## config.mk

```make
export PLATFORM = asap7
export DESIGN_NAME = dsp_simd_alu
export DESIGN_NICKNAME = d
export VERILOG_FILES = /design/src/rtl/dsp_simd_pkg.sv /design/src/rtl/dsp_simd_lane.sv /design/src/rtl/dsp_simd_alu.sv
export SDC_FILE = /design/constraint.sdc
export NUM_CORES = 1
export LEC_CHECK = 0
export BUFFER_PORTS_ARGS = -buffer_cell BUFx2_ASAP7_75t_R
export CAP_MARGIN = 20
export CORE_MARGIN = 1.2
export CORE_UTILIZATION = 49
export CORNER = BC
export DETAILED_ROUTE_END_ITERATION = 16
export PLACE_DENSITY = 0.66
export SYNTH_ARGS = -nofsm -noshare
export SYNTH_HDL_FRONTEND = slang
export SYNTH_SLANG_ARGS = --single-unit
```

## constraint.sdc

```tcl
# times in ps, capacitances in fF
create_clock -name clk_i -period 1539 [get_ports clk_i]
set_input_delay 76.95 -clock clk_i [delete_from_list [all_inputs] [get_ports clk_i]]
set_output_delay 76.95 -clock clk_i [all_outputs]
set_load 5 [all_outputs]
```

## src/rtl/dsp_simd_pkg.sv

```systemverilog
// Shared types and helpers for the SIMD ALU: opcode encoding, the widest
// supported datapath and the signed saturation clamp.
package dsp_simd_pkg;

   localparam int MAX_BITS = 48;

   typedef enum logic [3:0] {
      OP_ADD  = 4'd0,
      OP_SUB  = 4'd1,
      OP_AND  = 4'd2,
      OP_OR   = 4'd3,
      OP_XOR  = 4'd4,
      OP_NAND = 4'd5,
      OP_NOR  = 4'd6,
      OP_XNOR = 4'd7,
      OP_NOT  = 4'd8,
      OP_ACC  = 4'd9,
      OP_LDA  = 4'd10
   } op_t;

   // sum is the (width+1)-bit sign-extended result, zero-padded above that;
   // bit [width] is the true sign, so it picks the clamp direction.
   function automatic logic [MAX_BITS-1:0] sat_clamp(
      input int                  width,
      input logic [MAX_BITS:0]   sum,
      input logic                ovf
   );
      logic [MAX_BITS-1:0] res;
      logic                neg;
      neg = |(sum & ((MAX_BITS+1)'(1) << width));
      res = sum[MAX_BITS-1:0];
      if (ovf) begin
         for (int i = 0; i < MAX_BITS; i++) begin
            if (i < width) begin
               res[i] = (i == width - 1) ? neg : !neg;
            end
         end
      end
      return res;
   endfunction

endpackage

```

## src/rtl/dsp_simd_lane.sv

```systemverilog
// One combinational ALU lane: opcode decode, signed overflow detection and
// optional saturation. The accumulator value is supplied by the owner.
module dsp_simd_lane
   import dsp_simd_pkg::*;
#(
   parameter int WIDTH = 12
) (
   input  logic [3:0]       op_i,
   input  logic             sat_i,
   input  logic [WIDTH-1:0] a_i,
   input  logic [WIDTH-1:0] b_i,
   input  logic [WIDTH-1:0] acc_i,
   output logic [WIDTH-1:0] y_o,
   output logic             ovf_o
);

   logic [WIDTH:0]   opx;
   logic [WIDTH:0]   opy;
   logic [WIDTH:0]   sum;
   logic             raw_ovf;
   logic [WIDTH-1:0] arith_y;

   // ACC reuses the adder with the accumulator as the first operand.
   always_comb begin
      opx = {a_i[WIDTH-1], a_i};
      opy = {b_i[WIDTH-1], b_i};
      if (op_i == OP_ACC) begin
         opx = {acc_i[WIDTH-1], acc_i};
         opy = {a_i[WIDTH-1], a_i};
      end
      sum = (op_i == OP_SUB) ? (opx - opy) : (opx + opy);
   end

   assign raw_ovf = sum[WIDTH] ^ sum[WIDTH-1];
   assign arith_y = sat_i ? WIDTH'(sat_clamp(WIDTH, (MAX_BITS+1)'(sum), raw_ovf))
                          : sum[WIDTH-1:0];

   always_comb begin
      y_o   = '0;
      ovf_o = 1'b0;
      case (op_i)
         OP_ADD, OP_SUB, OP_ACC: begin
            y_o   = arith_y;
            ovf_o = raw_ovf;
         end
         OP_AND:  y_o = a_i & b_i;
         OP_OR:   y_o = a_i | b_i;
         OP_XOR:  y_o = a_i ^ b_i;
         OP_NAND: y_o = ~(a_i & b_i);
         OP_NOR:  y_o = ~(a_i | b_i);
         OP_XNOR: y_o = ~(a_i ^ b_i);
         OP_NOT:  y_o = ~a_i;
         OP_LDA:  y_o = a_i;
         default: begin
            y_o   = '0;
            ovf_o = 1'b0;
         end
      endcase
   end

endmodule

```

## src/rtl/dsp_simd_alu.sv

```systemverilog
// Two-stage SIMD ALU: S1 registers the operand beat, S2 registers the lane
// results. One global advance enable gives valid/ready backpressure.
module dsp_simd_alu
   import dsp_simd_pkg::*;
#(
   parameter int LANES  = 4,
   parameter int WIDTH  = 12,
   parameter int SAT_EN = 0
) (
   input  logic                   clk_i,
   input  logic                   rst_ni,
   input  logic                   in_valid_i,
   output logic                   in_ready_o,
   input  logic [3:0]             op_i,
   input  logic                   sat_mode_i,
   input  logic [LANES*WIDTH-1:0] a_i,
   input  logic [LANES*WIDTH-1:0] b_i,
   output logic                   out_valid_o,
   input  logic                   out_ready_i,
   output logic [LANES*WIDTH-1:0] y_o,
   output logic [LANES-1:0]       ovf_o
);

   localparam int DW = LANES * WIDTH;

   if (LANES < 1 || LANES > 4 || LANES * WIDTH > MAX_BITS) begin : g_bad_params
      $error("dsp_simd_alu: LANES must be 1..4 and LANES*WIDTH <= 48");
   end

   logic          adv;
   logic          sat_eff;

   logic          s1_valid_q, s1_valid_d;
   logic [3:0]    s1_op_q,    s1_op_d;
   logic          s1_sat_q,   s1_sat_d;
   logic [DW-1:0] s1_a_q,     s1_a_d;
   logic [DW-1:0] s1_b_q,     s1_b_d;

   logic             s2_valid_q, s2_valid_d;
   logic [DW-1:0]    y_q,        y_d;
   logic [LANES-1:0] ovf_q,      ovf_d;
   logic [DW-1:0]    acc_q,      acc_d;

   logic [DW-1:0]    lane_y;
   logic [LANES-1:0] lane_ovf;

   assign adv     = !s2_valid_q || out_ready_i;
   assign sat_eff = (SAT_EN != 0) && sat_mode_i;

   for (genvar gi = 0; gi < LANES; gi++) begin : g_lane
      dsp_simd_lane #(
         .WIDTH (WIDTH)
      ) u_lane (
         .op_i  (s1_op_q),
         .sat_i (s1_sat_q),
         .a_i   (s1_a_q[gi*WIDTH +: WIDTH]),
         .b_i   (s1_b_q[gi*WIDTH +: WIDTH]),
         .acc_i (acc_q[gi*WIDTH +: WIDTH]),
         .y_o   (lane_y[gi*WIDTH +: WIDTH]),
         .ovf_o (lane_ovf[gi])
      );
   end

   // The accumulator commits as the beat enters S2, so a following ACC in S1
   // already sees the updated value and chains without a bubble.
   always_comb begin
      s1_valid_d = s1_valid_q;
      s1_op_d    = s1_op_q;
      s1_sat_d   = s1_sat_q;
      s1_a_d     = s1_a_q;
      s1_b_d     = s1_b_q;
      s2_valid_d = s2_valid_q;
      y_d        = y_q;
      ovf_d      = ovf_q;
      acc_d      = acc_q;
      if (adv) begin
         s1_valid_d = in_valid_i;
         if (in_valid_i) begin
            s1_op_d  = op_i;
            s1_sat_d = sat_eff;
            s1_a_d   = a_i;
            s1_b_d   = b_i;
         end
         s2_valid_d = s1_valid_q;
         if (s1_valid_q) begin
            y_d   = lane_y;
            ovf_d = lane_ovf;
            if (s1_op_q == OP_ACC || s1_op_q == OP_LDA) begin
               acc_d = lane_y;
            end
         end
      end
   end

   always_ff @(posedge clk_i or negedge rst_ni) begin
      if (!rst_ni) begin
         s1_valid_q <= 1'b0;
         s1_op_q    <= '0;
         s1_sat_q   <= 1'b0;
         s1_a_q     <= '0;
         s1_b_q     <= '0;
         s2_valid_q <= 1'b0;
         y_q        <= '0;
         ovf_q      <= '0;
         acc_q      <= '0;
      end else begin
         s1_valid_q <= s1_valid_d;
         s1_op_q    <= s1_op_d;
         s1_sat_q   <= s1_sat_d;
         s1_a_q     <= s1_a_d;
         s1_b_q     <= s1_b_d;
         s2_valid_q <= s2_valid_d;
         y_q        <= y_d;
         ovf_q      <= ovf_d;
         acc_q      <= acc_d;
      end
   end

   assign in_ready_o  = adv;
   assign out_valid_o = s2_valid_q;
   assign y_o         = y_q;
   assign ovf_o       = ovf_q;

endmodule

```

Yosys cells after proc, flatten, opt, wreduce, memory -nomap -nowiden

Index checks and enable logic that the tools add are counted.

Output and inout port bits: 54
Logic and storage cells: 86
Input bits: 105
Register bits after elaboration: 202

Reductions and logical operators: 8
Muxes and demuxes: 20
Equal/unequal tests: 10
Add/subtract/negate cells: 8
Bitwise operators: 32

Operator list:

| cell               | count |
|---|---|
| $pmux 12 s9        | 4 |
| $not 12->12        | 16 |
| $mux 13            | 12 |
| $add 13x13->13     | 4 |
| $sub 13x13->13     | 4 |
| $and 12x12->12     | 4 |
| $or 12x12->12      | 4 |
| $xor 12x12->12     | 4 |
| $eq 4x3->1 const B | 4 |
| $eq 4x4->1 const B | 3 |
| $eq 4x2->1 const B | 2 |
| $eq 4x1->1 const B | 1 |
| $logic_not 4->1    | 1 |
| $mux 1             | 4 |
| $reduce_and 2->1   | 2 |
| $xor 1x1->1        | 4 |
| $reduce_and 3->1   | 1 |
| $reduce_or 3->1    | 1 |
| $logic_or 1x1->1   | 2 |
| $logic_not 1->1    | 1 |

Depth between registers and ports, before layout

Gate-level depths: netlist of the first run.

Depth after elaboration: 6
Depth in mapped cells: 24
Gate-level depth less buffers: 18

By module

A second synthesis of the first run with hierarchy kept.

Cell total of the unflattened synthesis: 2568
Area, all modules: 309.592 um2

By module, submodules not included:

| module                               | area an instance (um2) | cells an instance | instances | seq. area each (um2) |
|---|---|---|---|---|
| dsp_simd_alu                         | 126.933                | 858               | 1         | 76.574 |
| dsp_simd_lane (g_lane[0].u_lane ...) | 46.117                 | 436               | 2         | 0.000 |
| dsp_simd_lane (g_lane[2].u_lane ...) | 45.213                 | 419               | 2         | 0.000 |

Least setup slack after synthesis of the first run

No wires, ideal clock.

Path type: reg-to-reg
Start: reg s1_op_q[3]
End: reg ovf_q[1], in the netlist ovf_o[1]
Period minus slack after synthesis: 572.9 ps
Data required time: 1523.5 ps
Slack: 966.1 ps
Data arrival time: 557.4 ps
Library setup time: 15.5 ps
Buffers on the path: 6
Cell stages (with the launch flop): 25
Path through: DFFASRHQNx1 -> NOR2x2 -> BUFx3 -> NAND2x2 -> BUFx3 -> BUFx2 -> BUFx2 -> BUFx2 -> BUFx2 -> OA211x2 -> XOR2x2 -> FAx1 -> INVx1 -> FAx1 -> OR5x1 -> OA21x2 -> AND3x1 -> AO21x1 -> AO211x2 -> AO32x1 -> OR4x1 -> AND4x1 -> XNOR2x1 -> XNOR2x1 -> OAI22x1

Cells in the longest elaborated chain, start to end: 6
Elaborated cells on any way between the ends: 11
Those cells by class: add/sub: 2; eq/ne: 2; mux: 4; bitwise: 1; reduce/logical: 2

Ends and longest elaborated chain:

| what                                             | RTL line                                 | source |
|---|---|---|
| start, declared                                  | dsp_simd_alu.sv:34                       | `logic [3:0] s1_op_q, s1_op_d;` |
| start signal, assigned                           | dsp_simd_alu.sv:108                      | `s1_op_q <= s1_op_d;` |
| $eq 4x4->1                                       | dsp_simd_lane.sv:27, dsp_simd_lane.sv:41 |  |
| $mux 13                                          | dsp_simd_lane.sv:27                      | `if (op_i == OP_ACC) begin` |
| $add 13x13->13 or $sub 13x13->13 (tied branches) | dsp_simd_lane.sv:31                      | `sum = (op_i == OP_SUB) ? (opx - opy) : (opx + opy);` |
| $mux 13                                          | dsp_simd_lane.sv:31                      |  |
| $xor 1x1->1                                      | dsp_simd_lane.sv:34                      | `assign raw_ovf = sum[WIDTH] ^ sum[WIDTH-1];` |
| $mux 1 *                                         | dsp_simd_lane.sv:41                      | `case (op_i)` |
| end signal, assigned                             | dsp_simd_alu.sv:114                      | `ovf_q <= ovf_d;` |
| end, declared                                    | dsp_simd_alu.sv:41                       | `logic [LANES-1:0] ovf_q, ovf_d;` |

Mark *: on every way between the ends. The rest lies on a longest branch, timed or not.
A chain may end at the register's enable or synchronous reset.

Worst setup path after layout of the first run

Start: reg s1_op_q[1]
End: reg ovf_q[1], in the netlist ovf_o[1]

Same word-level chain as after synthesis.

==> metrics.txt, run 1 <==
Final Hold Viols=0; Root Buffer Master=BUFx8; Ports=159; Slew HR=15.85%; IO buf count=157; R2R Setup Slk=833 ps; Crit path arrival time=754 ps; vias in the first global route=19,054; DRT iter0 DRCs=490; sequential area share after synthesis=27.90%; Final period util=45.90%; reg2reg start=s1_op_q[1]$_DFFE_PN0P_; Final Wtd Congestion=0.5848; leakage=166.4 nW; # H-tree levels=1; GRT Util Overall=11.97%; Rows=87; Final Max Tran Viols=0; latest clock arrival within the worst-skew pair=66 ps; Multi-input gate area=176.3 sq um; Crit Path Class=register to register; Antenna Violating Nets Remaining=0; Hold EP=s1_b_q[42]$_DFFE_PN0P_; DR vias=21,828; cts repair resizes=0; Max Cap Violations=0; Main synth FF type=DFFASRHQNx1; routed wire length=7052 um; post-DR vias/cell=8.614; commonest non-fill, non-tap cell in the layout=AO21x1; DRT Pass-1 Iters=4; Setup Viol. Count Final=0; post-synthesis sequential element count=202; die height=26.07 um; total global routing overflow=0; Mapped Area=274.4 sq um; class of the worst hold path=input port to register; CP Launch Type=register; Fin Hold WS=22.73 ps; largest net degree at the start of global routing=106; worst-margin pin slew=269.3 ps; DPL Wire Length=4618 um; Total Neg Setup Slack=0 ps; clk_skew=6.973 ps; crit-path max FO=67; Syn. warnings=1; initial cell density of the core=49.51%; Non-Filler Instances=2,534; Pwr Total=1.393 mW; Ant. Diodes=0; core region area=554.3 sq um; fillcell total=3,005; first-pass GRT wire length=10,460 um; # nets final=2,467; clock slew at reported path FFs=14 ps; RR Endpoint=ovf_o[1]$_DFFE_PN0P_; WP data required=1587 ps; Layout Area Growth over Synthesis=6.232%; CTS Hold Bufs=0; die area=679.4 sq um; RSZ-0062 raised after global routing=no; die width=26.07 um; Mapped Cells=2,171; Max clock buf depth=3; Yosys cell types=50; worst IR drop on VDD=0.001264 V; Num Clock Sinks=202; CTS tree=built; dpl cells=2,510; Setup Fix Bufs, Post-CTS=0; FF/Latch Area=76.57 sq um; CTS Buf Count=14; status=completed; share of cells above drive strength 1=36.02%; Remaining DRCs=0; WL/cell=2.783 um; Mean Syn Cell Area=0.1264 sq um; most frequent cells in the layout=277 x AO21x1, 202 x DFFASRHQNx1, 202 x TIEHIx1, 192 x OA21x2, 158 x NOR2x1; R2R depth=20; Async S/R FF share, synth=100.0%; Power Dens Cells=4780 nW/um^2; Hold Crit Start=b_i[42]; minimum clock period=706.4 ps; maximum clock rate=1416 MHz; Worst setup EP type=register; Hold Path Depth=2
==> critical path: stages, from the launching register on <==
cell	delay, ps
DFFASRHQNx1	93
BUFx3	56
AND2x4	50
BUFx3	60
AND2x2	65
NAND2x1	24
OA21x2	21
FAx1	16
INVx1	13
FAx1	28
OR5x1	37
OA21x2	14
AND3x1	13
AO21x1	20
AO211x2	20
AO32x1	32
OR4x1	29
AND4x1	18
XNOR2x1	19
XNOR2x1	21
OAI22x1	14
==> cells by family (layout without fill, tap and decap cells) <==
family / Yosys count / count (layout) / share of synthesized area (%)
other: 1 / 202 / 0.01594
AND/OR/NAND/NOR: 669 / 669 / 21.93
XOR/XNOR: 148 / 148 / 8.718
flip-flops: 202 / 202 / 27.90
adder cells (fa/ha/maj): 72 / 72 / 3.682
AO/OA/AOI/OAI: 740 / 740 / 29.91
buffers and inverters: 339 / 327 / 7.847
==> per-stage QoR <==
stage	utilization (%)	cell area, sq um	worst slack, ps
4_1_cts	52.54	291.2	829.8
6_report	52.59	291.5	832.6
2_1_floorplan	-	283.2	966.1
3_5_place_dp	51.56	285.8	835.9
3_3_place_gp	51.56	285.8	840.6
5_1_grt	52.59	291.5	812.2
==> how the worst max path moves through the flow <==
stage | from | end | slack, ps | depth (start not counted)
global placement | s1_op_q[1]$_DFFE_PN0P_ | ovf_o[1]$_DFFE_PN0P_ | 841 | 20
CTS | s1_op_q[1]$_DFFE_PN0P_ | ovf_o[1]$_DFFE_PN0P_ | 830 | 20
detailed placement | s1_op_q[1]$_DFFE_PN0P_ | ovf_o[1]$_DFFE_PN0P_ | 836 | 20
finish | s1_op_q[1]$_DFFE_PN0P_ | ovf_o[1]$_DFFE_PN0P_ | 833 | 20
global route | s1_op_q[1]$_DFFE_PN0P_ | ovf_o[1]$_DFFE_PN0P_ | 812 | 20
floorplan | s1_op_q[3]$_DFFE_PN0P_ | ovf_o[1]$_DFFE_PN0P_ | 966 | 24
==> layer usage <==
metal | vias to the layer above | routed length (um) | track usage [%]
M2 | 12307 | 2621 | 28.94
M3 | 1597 | 3430 | 24.88
M6 | 0 | 1 | 0
M5 | 2 | 175 | 1.858
M1 | 7735 | - | -
M4 | 187 | 822 | 2.453
M7 | - | 0 | 0
==> layout make-up <==
cell class	count	area share, %
tap	174	1.740
clock buffer	19	1.745
inverter	126	1.890
multi-input combinational	1629	60.49
clock inverter	4	0.1150
tie	202	3.031
timing repair buffer	178	4.726
sequential	202	26.27
==> registers in the layout, indices dropped and copies added, names as in the netlist <==
register / flops
y_o: 48
s1_valid_q: 1
acc_q: 48
ovf_o: 4
s1_a_q: 48
s1_op_q: 4
out_valid_o: 1
s1_b_q: 48
==> synthesized netlist by cell type (4+ instances only) <==
library cell / count / share of area [%]
AND2x2: 69 / 2.2
AND3x1: 101 / 3.2
AND4x1: 16 / 0.60
AO21x1: 277 / 8.8
AO221x1: 6 / 0.32
AO222x2: 21 / 1.3
AO22x1: 7 / 0.33
AO31x2: 6 / 0.51
AO32x1: 19 / 0.81
AOI21x1: 66 / 2.8
AOI22x1: 4 / 0.21
BUFx2: 199 / 5.3
BUFx3: 9 / 0.29
BUFx6f: 5 / 0.27
DFFASRHQNx1: 202 / 28
FAx1: 9 / 0.67
INVx1: 126 / 2.0
MAJx2: 63 / 3.0
NAND2x1: 153 / 4.9
NAND3x1: 4 / 0.23
NOR2x1: 158 / 5.0
NOR3x1: 5 / 0.29
OA211x2: 36 / 1.5
OA21x2: 192 / 7.1
OA222x2: 33 / 2.1
OA22x2: 24 / 1.3
OA31x2: 7 / 0.56
OA33x2: 8 / 0.43
OAI21x1: 12 / 0.51
OAI22x1: 19 / 1.0
OR2x2: 45 / 1.4
OR3x1: 87 / 2.8
OR4x1: 17 / 0.63
XNOR2x1: 11 / 0.70
XNOR2x2: 70 / 4.1
XOR2x2: 65 / 3.8
==> where the power goes <==
group | total (mW) | internal [mW] | leakage, nW | switching [mW]
Combinational | 0.874 | 0.448 | 137 | 0.425
Sequential | 0.349 | 0.278 | 23.9 | 0.0713
Clock | 0.171 | 0.0937 | 5.27 | 0.0769
Power figures use the tool's default switching activity.
==> inputs of run 2 (changes only) <==
==> constraint.sdc (replaced) <==
# times in ps, capacitances in fF
create_clock -name clk_i -period 700 [get_ports clk_i]
set_input_delay 35 -clock clk_i [delete_from_list [all_inputs] [get_ports clk_i]]
set_output_delay 35 -clock clk_i [all_outputs]
set_load 5 [all_outputs]
==> run 2 against run 1 <==
First-iteration DRC count grew 38%. Critical path depth shrank 2. Non-clock buffer count grew 215. Die area is the same. Wire length grew 1.7%. Fmax grew 31%. Worst setup slack lost 670 ps. Register-to-register slack lost 670 ps. Power grew 120%. Cell count grew 8.5%. Core utilization grew 2.8 points. Critical path type unchanged.
==> metrics.txt, run 2 (synthesis results as in run 1) <==
Clock power frac=12.0% (-0.2 points); most frequent cells in the layout=368 x BUFx2, 277 x AO21x1, 202 x DFFASRHQNx1, 202 x TIEHIx1, 192 x OA21x2; first-pass GRT wire length=10,840 um (+3.7%); largest net degree at the start of global routing=102 (-3.8%); minimum clock period=539.0 ps (-167.5 ps); vias in the first global route=20,288 (+6.5%); WL/cell=2.608 um (-6.3%); DRT Pass-1 Iters=5 (+1); CTS Buf Count=14 (unchanged); GRT Util Overall=12.35% (+0.37 points); routed wire length=7169 um (+1.7%); Num Clock Sinks=202 (unchanged); post-DR vias/cell=8.215 (-4.6%); Total Neg Setup Slack=0 ps (unchanged); Net Sw Power=1.264 mW (+120%); Remaining DRCs=0 (unchanged); die height=26.07 um (unchanged); M4 usage=2.174% (-0.28 points); WP data required=748 ps (-839 ps); RSZ-0062 raised after global routing=no; DRT iter0 DRCs=675 (+38%); M2 Use GR=29.79% (+0.85 points); crit-path max FO=14 (-79%); Crit Path Class=register to register; Hold Path Depth=4 (+2); cts repair resizes=0 (unchanged); Layout Area Growth over Synthesis=11.94%; Setup Fix Bufs, Post-CTS=0 (unchanged); R2R depth=18 (-10%); DR vias=22,582 (+3.5%); CP Launch Type=register; die width=26.07 um (unchanged); leakage=176.0 nW (+5.8%); # nets final=2,682 (+8.7%); FF/Latch Area=76.57 sq um (unchanged); Final Wtd Congestion=0.6026 (+3.0%); latest clock arrival within the worst-skew pair=66 ps (about the same); core region area=554.3 sq um (unchanged); worst IR drop on VDD=0.002932 V (+130%); share of cells above drive strength 1=41.36% (+5.3 points); Power Dens Cells=10,040 nW/um^2 (+110%); reg2reg start=s1_op_q[3]$_DFFE_PN0P_; fillcell total=3,080 (+2.5%); clk_skew=6.608 ps (-0.3645 ps); clock slew at reported path FFs=13 ps (about the same); Hold Crit Start=b_i[23]; Max clock buf depth=3 (unchanged); worst-margin pin slew=224.2 ps (-45.07 ps); internal power=1.819 mW (+120%); CTS tree=built; Crit path arrival time=587 ps (-167 ps); class of the worst hold path=input port to register; Rows=87 (unchanged); die area=679.4 sq um (unchanged); # H-tree levels=1 (unchanged); Root Buffer Master=BUFx8; Sw Share=40.99% (-0.17 points); Non-Filler Instances=2,749 (+8.5%); Ant. Diodes=0 (unchanged); Final Hold Viols=0 (unchanged); Max Cap Violations=0 (unchanged); Slew HR=29.93% (+14 points); Setup Viol. Count Final=0 (unchanged); M3 Use GR=26.03% (+1.1 points); IO buf count=157 (unchanged); Worst setup EP type=register; Gate power share=63.2% (+0.5 points); maximum clock rate=1855 MHz (+31%); Final period util=77.00% (+31 points); DPL Wire Length=4668 um (+1.1%); commonest non-fill, non-tap cell in the layout=BUFx2; initial cell density of the core=49.51% (unchanged); Seq pwr share=24.8% (-0.3 points); Antenna Violating Nets Remaining=0 (unchanged); status=completed; Final Max Tran Viols=0 (unchanged); GRT Max-Usage Layer=M2; Multi-input gate area=176.3 sq um (unchanged); Crit. Startpoint=s1_op_q[3]$_DFFE_PN0P_; Ports=159 (unchanged); total global routing overflow=0 (unchanged); dpl cells=2,515 (+0.20%)
## run 2: stage by stage
stage | power, mW | utilization (%) | instance area, sq um | hold slack, ps | setup slack [ps]
finish | 3.083 | 55.42 | 307.2 | 4.172 | 161.0
global route | 3.176 | 55.42 | 307.2 | 1.082 | 147.8
CTS | 3.078 | 55.36 | 306.9 | 0.07425 | 159.9
detailed placement | 2.680 | 51.64 | 286.2 | 40.87 | 165.6
global placement | 2.662 | 51.64 | 286.2 | 40.61 | 170.3
floorplan | 2.443 | - | 283.2 | 18.10 | 127.1
## run 2: worst max-delay path, cell delays in order (launching register included)
cell and delay (ps):
DFFASRHQNx1 72, INVx1 16, OR3x1 56, OA211x2 48, XOR2x2 27, FAx1 17, INVx1 14, FAx1 29
OR5x1 37, OA21x2 14, AND3x1 12, AO21x1 19, AO211x2 20, AO32x1 32, OR4x1 29, AND4x1 18
XNOR2x1 19, XNOR2x1 20, OAI22x1 13
## run 2: final timing paths
path | slack, ps | endpoint
max reg2reg | 161 | ovf_o[1]$_DFFE_PN0P_
min | 4 | s1_b_q[23]$_DFFE_PN0P_
min in group asynchronous | 7 | out_valid_o$_DFFE_PN0P_
max in group asynchronous | 561 | acc_q[30]$_DFFE_PN0P_
max | 161 | ovf_o[1]$_DFFE_PN0P_
min reg2reg | 38 | out_valid_o$_DFFE_PN0P_
## run 2: power groups by stage
| stage | combinational, mW | sequential [mW] | clock (mW) |
|---|---|---|---|
| after global placement | 1.89 | 0.770 | 0 |
| after global routing | 2.01 | 0.774 | 0.387 |
| after floorplan | 1.75 | 0.696 | 0 |
| after CTS | 1.94 | 0.764 | 0.373 |
| after detailed placement | 1.91 | 0.771 | 0 |
| final | 1.95 | 0.765 | 0.369 |
## run 2: what timing repair did
| action | 4_1_cts | 5_1_grt |
|---|---|---|
| hold buffers | 210 | 0 |
| hold endpoints to repair | 151 | 0 |
| setup endpoints to repair | 0 | 0 |
## run 2: cell type report
cell class / count / area share [%]
well taps: 174 / 1.652
flip-flops and latches: 202 / 24.93
inverters: 126 / 1.794
multi-input cells: 1629 / 57.40
tie cells: 202 / 2.876
repair buffers: 393 / 9.610
clock inverters: 3 / 0.08068
clock buffers: 20 / 1.661
## run 2: per-layer routing
layer	share of wire, %	wire length (um)	up-vias
M7	0	0	-
M5	2.3	163	3
M4	11	795	174
M6	0.028	2	2
M1	-	-	8169
M3	50	3563	1621
M2	37	2644	12613
==> inputs of run 3 (changes only) <==
--- a/config.mk
+++ b/config.mk
@@ -5,6 +5,7 @@
 export SDC_FILE = /design/constraint.sdc
 export NUM_CORES = 1
 export LEC_CHECK = 0
+export ABC_AREA = 1
 export BUFFER_PORTS_ARGS = -buffer_cell BUFx2_ASAP7_75t_R
 export CAP_MARGIN = 20
 export CORE_MARGIN = 1.2
==> constraint.sdc (replaced) <==
# times in ps, capacitances in fF
create_clock -name clk_i -period 500 [get_ports clk_i]
set_input_delay 25 -clock clk_i [delete_from_list [all_inputs] [get_ports clk_i]]
set_output_delay 25 -clock clk_i [all_outputs]
set_load 5 [all_outputs]
==> run 3 against run 2 <==
The run now ends with negative hold slack unresolved. Via count decreased by 7.4%. Die area shrank 6.4%. Sequential share of layout area is 1.0 points higher. Cell count increased by 1.2%. Global-route usage is 0.63 points lower. Non-clock buffer count unchanged. Clock skew increased by 0.20 ps. Largest power group unchanged.
==> metrics.txt, run 3 <==
cell with the most instances after synthesis=INVx1; crit-path cells=INVx3 -> NOR2x2 -> NAND2x2 -> BUFx6f -> NAND2x1 -> OAI21x1 -> NOR2x1 -> NAND3x2 -> OAI21x1 -> XNOR2x2 -> XOR2x2 -> OAI21x1 -> NOR2x1 -> OAI21x1 -> XOR2x2 -> XOR2x1 -> OAI21x1; Slew HR=15.00% (-15 points); Mean Syn Cell Area=0.1207 sq um (-4.5%); sequential area share after synthesis=30.02% (+2.1 points); die height=25.22 um (-3.3%); cell mode on critical path=OAI21x1; M3 Use GR=24.19% (-1.8 points); Yosys cell types=37 (-26%); Setup Viol. Count Final=0 (unchanged); FF/Latch Area=76.57 sq um (unchanged); Final Wtd Congestion=0.5869 (-2.6%); Antenna Violating Nets Remaining=0 (unchanged); Layout Area Growth over Synthesis=15.79%; Async S/R FF share, synth=100.0% (unchanged); slowest stage delay, CP=63 ps (-9 ps); worst-margin pin slew=272.0 ps (+47.77 ps); Root Buffer Master=BUFx8; Crit Path Class=register to register; Max Cap Violations=0 (unchanged); M2 Use GR=28.91% (-0.88 points); vias in the first global route=18,867 (-7.0%); final instance area=295.3 sq um (-3.9%); failing checks=negative hold slack; die width=25.22 um (-3.3%); GRT Max-Usage Layer=M2; synth top area cells=DFFASRHQNx1 30%, AO21x1 8.9%, AOI21x1 8.0%, OAI21x1 7.6%, NAND2x1 7.0%; Final Max Tran Viols=0 (unchanged); latest clock arrival within the worst-skew pair=65 ps (about the same); M4 usage=2.016% (-0.16 points); crit-path max FO=29 (+15); Sw Share=45.35% (+4.4 points); die area=635.8 sq um (-6.4%); Final period util=93.38% (+16 points); Ant. Diodes=0 (unchanged); share of cells above drive strength 1=27.10% (-14 points); Setup Fix Bufs, Post-CTS=0 (unchanged); class of the worst hold path=input port to register; leakage=153.7 nW (-13%); Mapped Area=255.1 sq um (-7.1%); RSZ-0062 raised after global routing=no; cell family with most CP delay=simple AND/OR/NAND/NOR gates; GRT Util Overall=11.71% (-0.63 points); Seq pwr share=24.3% (-0.5 points); maximum clock rate=2142 MHz (+15%); Multi-input gate area=156.1 sq um (-11%); total global routing overflow=0 (unchanged); DRT Pass-1 Iters=4 (-1); Final Util=57.97% (+2.5 points); IO buf count=157 (unchanged); Total Neg Setup Slack=0 ps (unchanged); minimum clock period=466.9 ps (-72.06 ps); Mapped Cells=2,113 (-2.7%); post-synthesis sequential element count=202 (unchanged); routed wire length=6247 um (-13%); Yosys top cell area share=30.02% (+2.1 points); cts repair resizes=0 (unchanged); # nets final=2,722 (+1.5%); # H-tree levels=1 (unchanged); most frequent cells in the layout=360 x BUFx2, 291 x INVx1, 259 x AO21x1, 203 x NAND2x1; Ports=159 (unchanged); Rows=83 (-4.6%); core region area=509.5 sq um (-8.1%); DR vias=20,900 (-7.4%); initial cell density of the core=50.06% (+0.56 points); DRT iter0 DRCs=434 (-36%); status=finished with violations; placed inst area=274.6 sq um (-4.1%); clk_skew=6.808 ps (+0.1998 ps); Syn. warnings=1 (unchanged); Final Hold Viols=1 (+1); Clock power frac=13.7% (+1.7 points); worst IR drop on VDD=0.004365 V (+49%); WP data required=547 ps (-201 ps); commonest non-fill, non-tap cell in the layout=BUFx2; WL/cell=2.246 um (-14%); Fin Hold WS=-0.1695 ps (-4.342 ps); DPL Wire Length=4357 um (-6.7%); Gate power share=62.1% (-1.1 points); post-DR vias/cell=7.513 (-8.5%); fillcell total=2,801 (-9.1%); Worst setup EP type=register; Num Clock Sinks=202 (unchanged); clock slew at reported path FFs=14 ps (about the same); CP Launch Type=register; slowest stage cell, crit path=DFFASRHQNx1; CTS tree=built; Max clock buf depth=3 (unchanged); CTS Buf Count=14 (unchanged); Main synth FF type=DFFASRHQNx1; CTS Hold Bufs=204 (-2.9%); Remaining DRCs=0 (unchanged); first-pass GRT wire length=9764 um (-9.9%); Commonest cells post-synth=295 x INVx1, 259 x AO21x1, 203 x NAND2x1, 202 x DFFASRHQNx1, 175 x AOI21x1; Crit path arrival time=514 ps (-73 ps); dpl cells=2,554 (+1.6%); Critical path buffers and inverters=2 (unchanged); most area-hungry cell type in the Yosys netlist=DFFASRHQNx1; internal power=2.149 mW (+18%); Net Sw Power=1.783 mW (+41%); Pwr Total=3.932 mW (+28%); Non-Filler Instances=2,782 (+1.2%); Power Dens Cells=13,310 nW/um^2 (+33%); largest net degree at the start of global routing=101 (-0.98%)
## run 3: final timing paths
path	slack, ps	end	cells past startpoint	from
setup reg to reg	33	ovf_o[2]$_DFFE_PN0P_	17	s1_op_q[1]$_DFFE_PN0P_
hold / removal	-0.2	s1_a_q[0]$_DFFE_PN0P_	4	a_i[0]
min in group asynchronous	12	y_o[43]$_DFFE_PN0P_	5	rst_ni
max in group asynchronous	397	acc_q[7]$_DFFE_PN0P_	5	rst_ni
setup / recovery	33	ovf_o[2]$_DFFE_PN0P_	17	s1_op_q[1]$_DFFE_PN0P_
hold reg to reg	43	s1_valid_q$_DFFE_PN0P_	1	s1_valid_q$_DFFE_PN0P_
## run 3: per-stage QoR
| stage | setup slack [ps] | hold WS (ps) |
|---|---|---|
| 6_report | 33.09 | -0.1695 |
| 5_1_grt | 14.60 | 1.566 |
| 4_1_cts | 44.23 | 0.5159 |
| 2_1_floorplan | 1.178 | 8.097 |
| 3_3_place_gp | 53.57 | 41.88 |
| 3_5_place_dp | 49.01 | 41.63 |
## run 3: cells by family after synthesis
family / synth area share [%]
adder cells (fa/ha/maj): 0.7202
buffers and inverters: 8.763
AND/OR/NAND/NOR: 23.81
other: 0.01715
XOR/XNOR: 3.910
flip-flops: 30.02
AO/OA/AOI/OAI: 32.76
## run 3: area by class of cell
| cell class | instances | area share (%) |
|---|---|---|
| Sequential cell | 202 | 25.93 |
| Inverter | 301 | 4.512 |
| Clock inverter | 4 | 0.1975 |
| Timing Repair Buffer | 393 | 10.09 |
| Multi-Input combinational cell | 1494 | 52.85 |
| Clock buffer | 20 | 1.797 |
| Tap cell | 166 | 1.639 |
| Tie cell | 202 | 2.992 |
## run 3: tightest hold or removal path: stages
cell	delay, ps
BUFx2	10
BUFx2	12
AND3x1	14
AO21x1	13
## run 3: metal layers
metal | vias up | routed length, um | part of all wire, %
M4 | 143 | 657 | 11
M6 | 0 | 3 | 0.048
M3 | 1299 | 3060 | 49
M5 | 2 | 150 | 2.4
M7 | - | 0 | 0
M1 | 7781 | - | -
M2 | 11675 | 2374 | 38
## run 3: power by group through the flow
| stage | clock network [mW] | logic (mW) | registers, mW |
|---|---|---|---|
| 6_report | 0.537 | 2.44 | 0.954 |
| 3_5_place_dp | 0 | 2.40 | 0.963 |
| 3_3_place_gp | 0 | 2.38 | 0.962 |
| 5_1_grt | 0.561 | 2.55 | 0.964 |
| 4_1_cts | 0.543 | 2.44 | 0.953 |
| 2_1_floorplan | 0 | 2.10 | 0.949 |
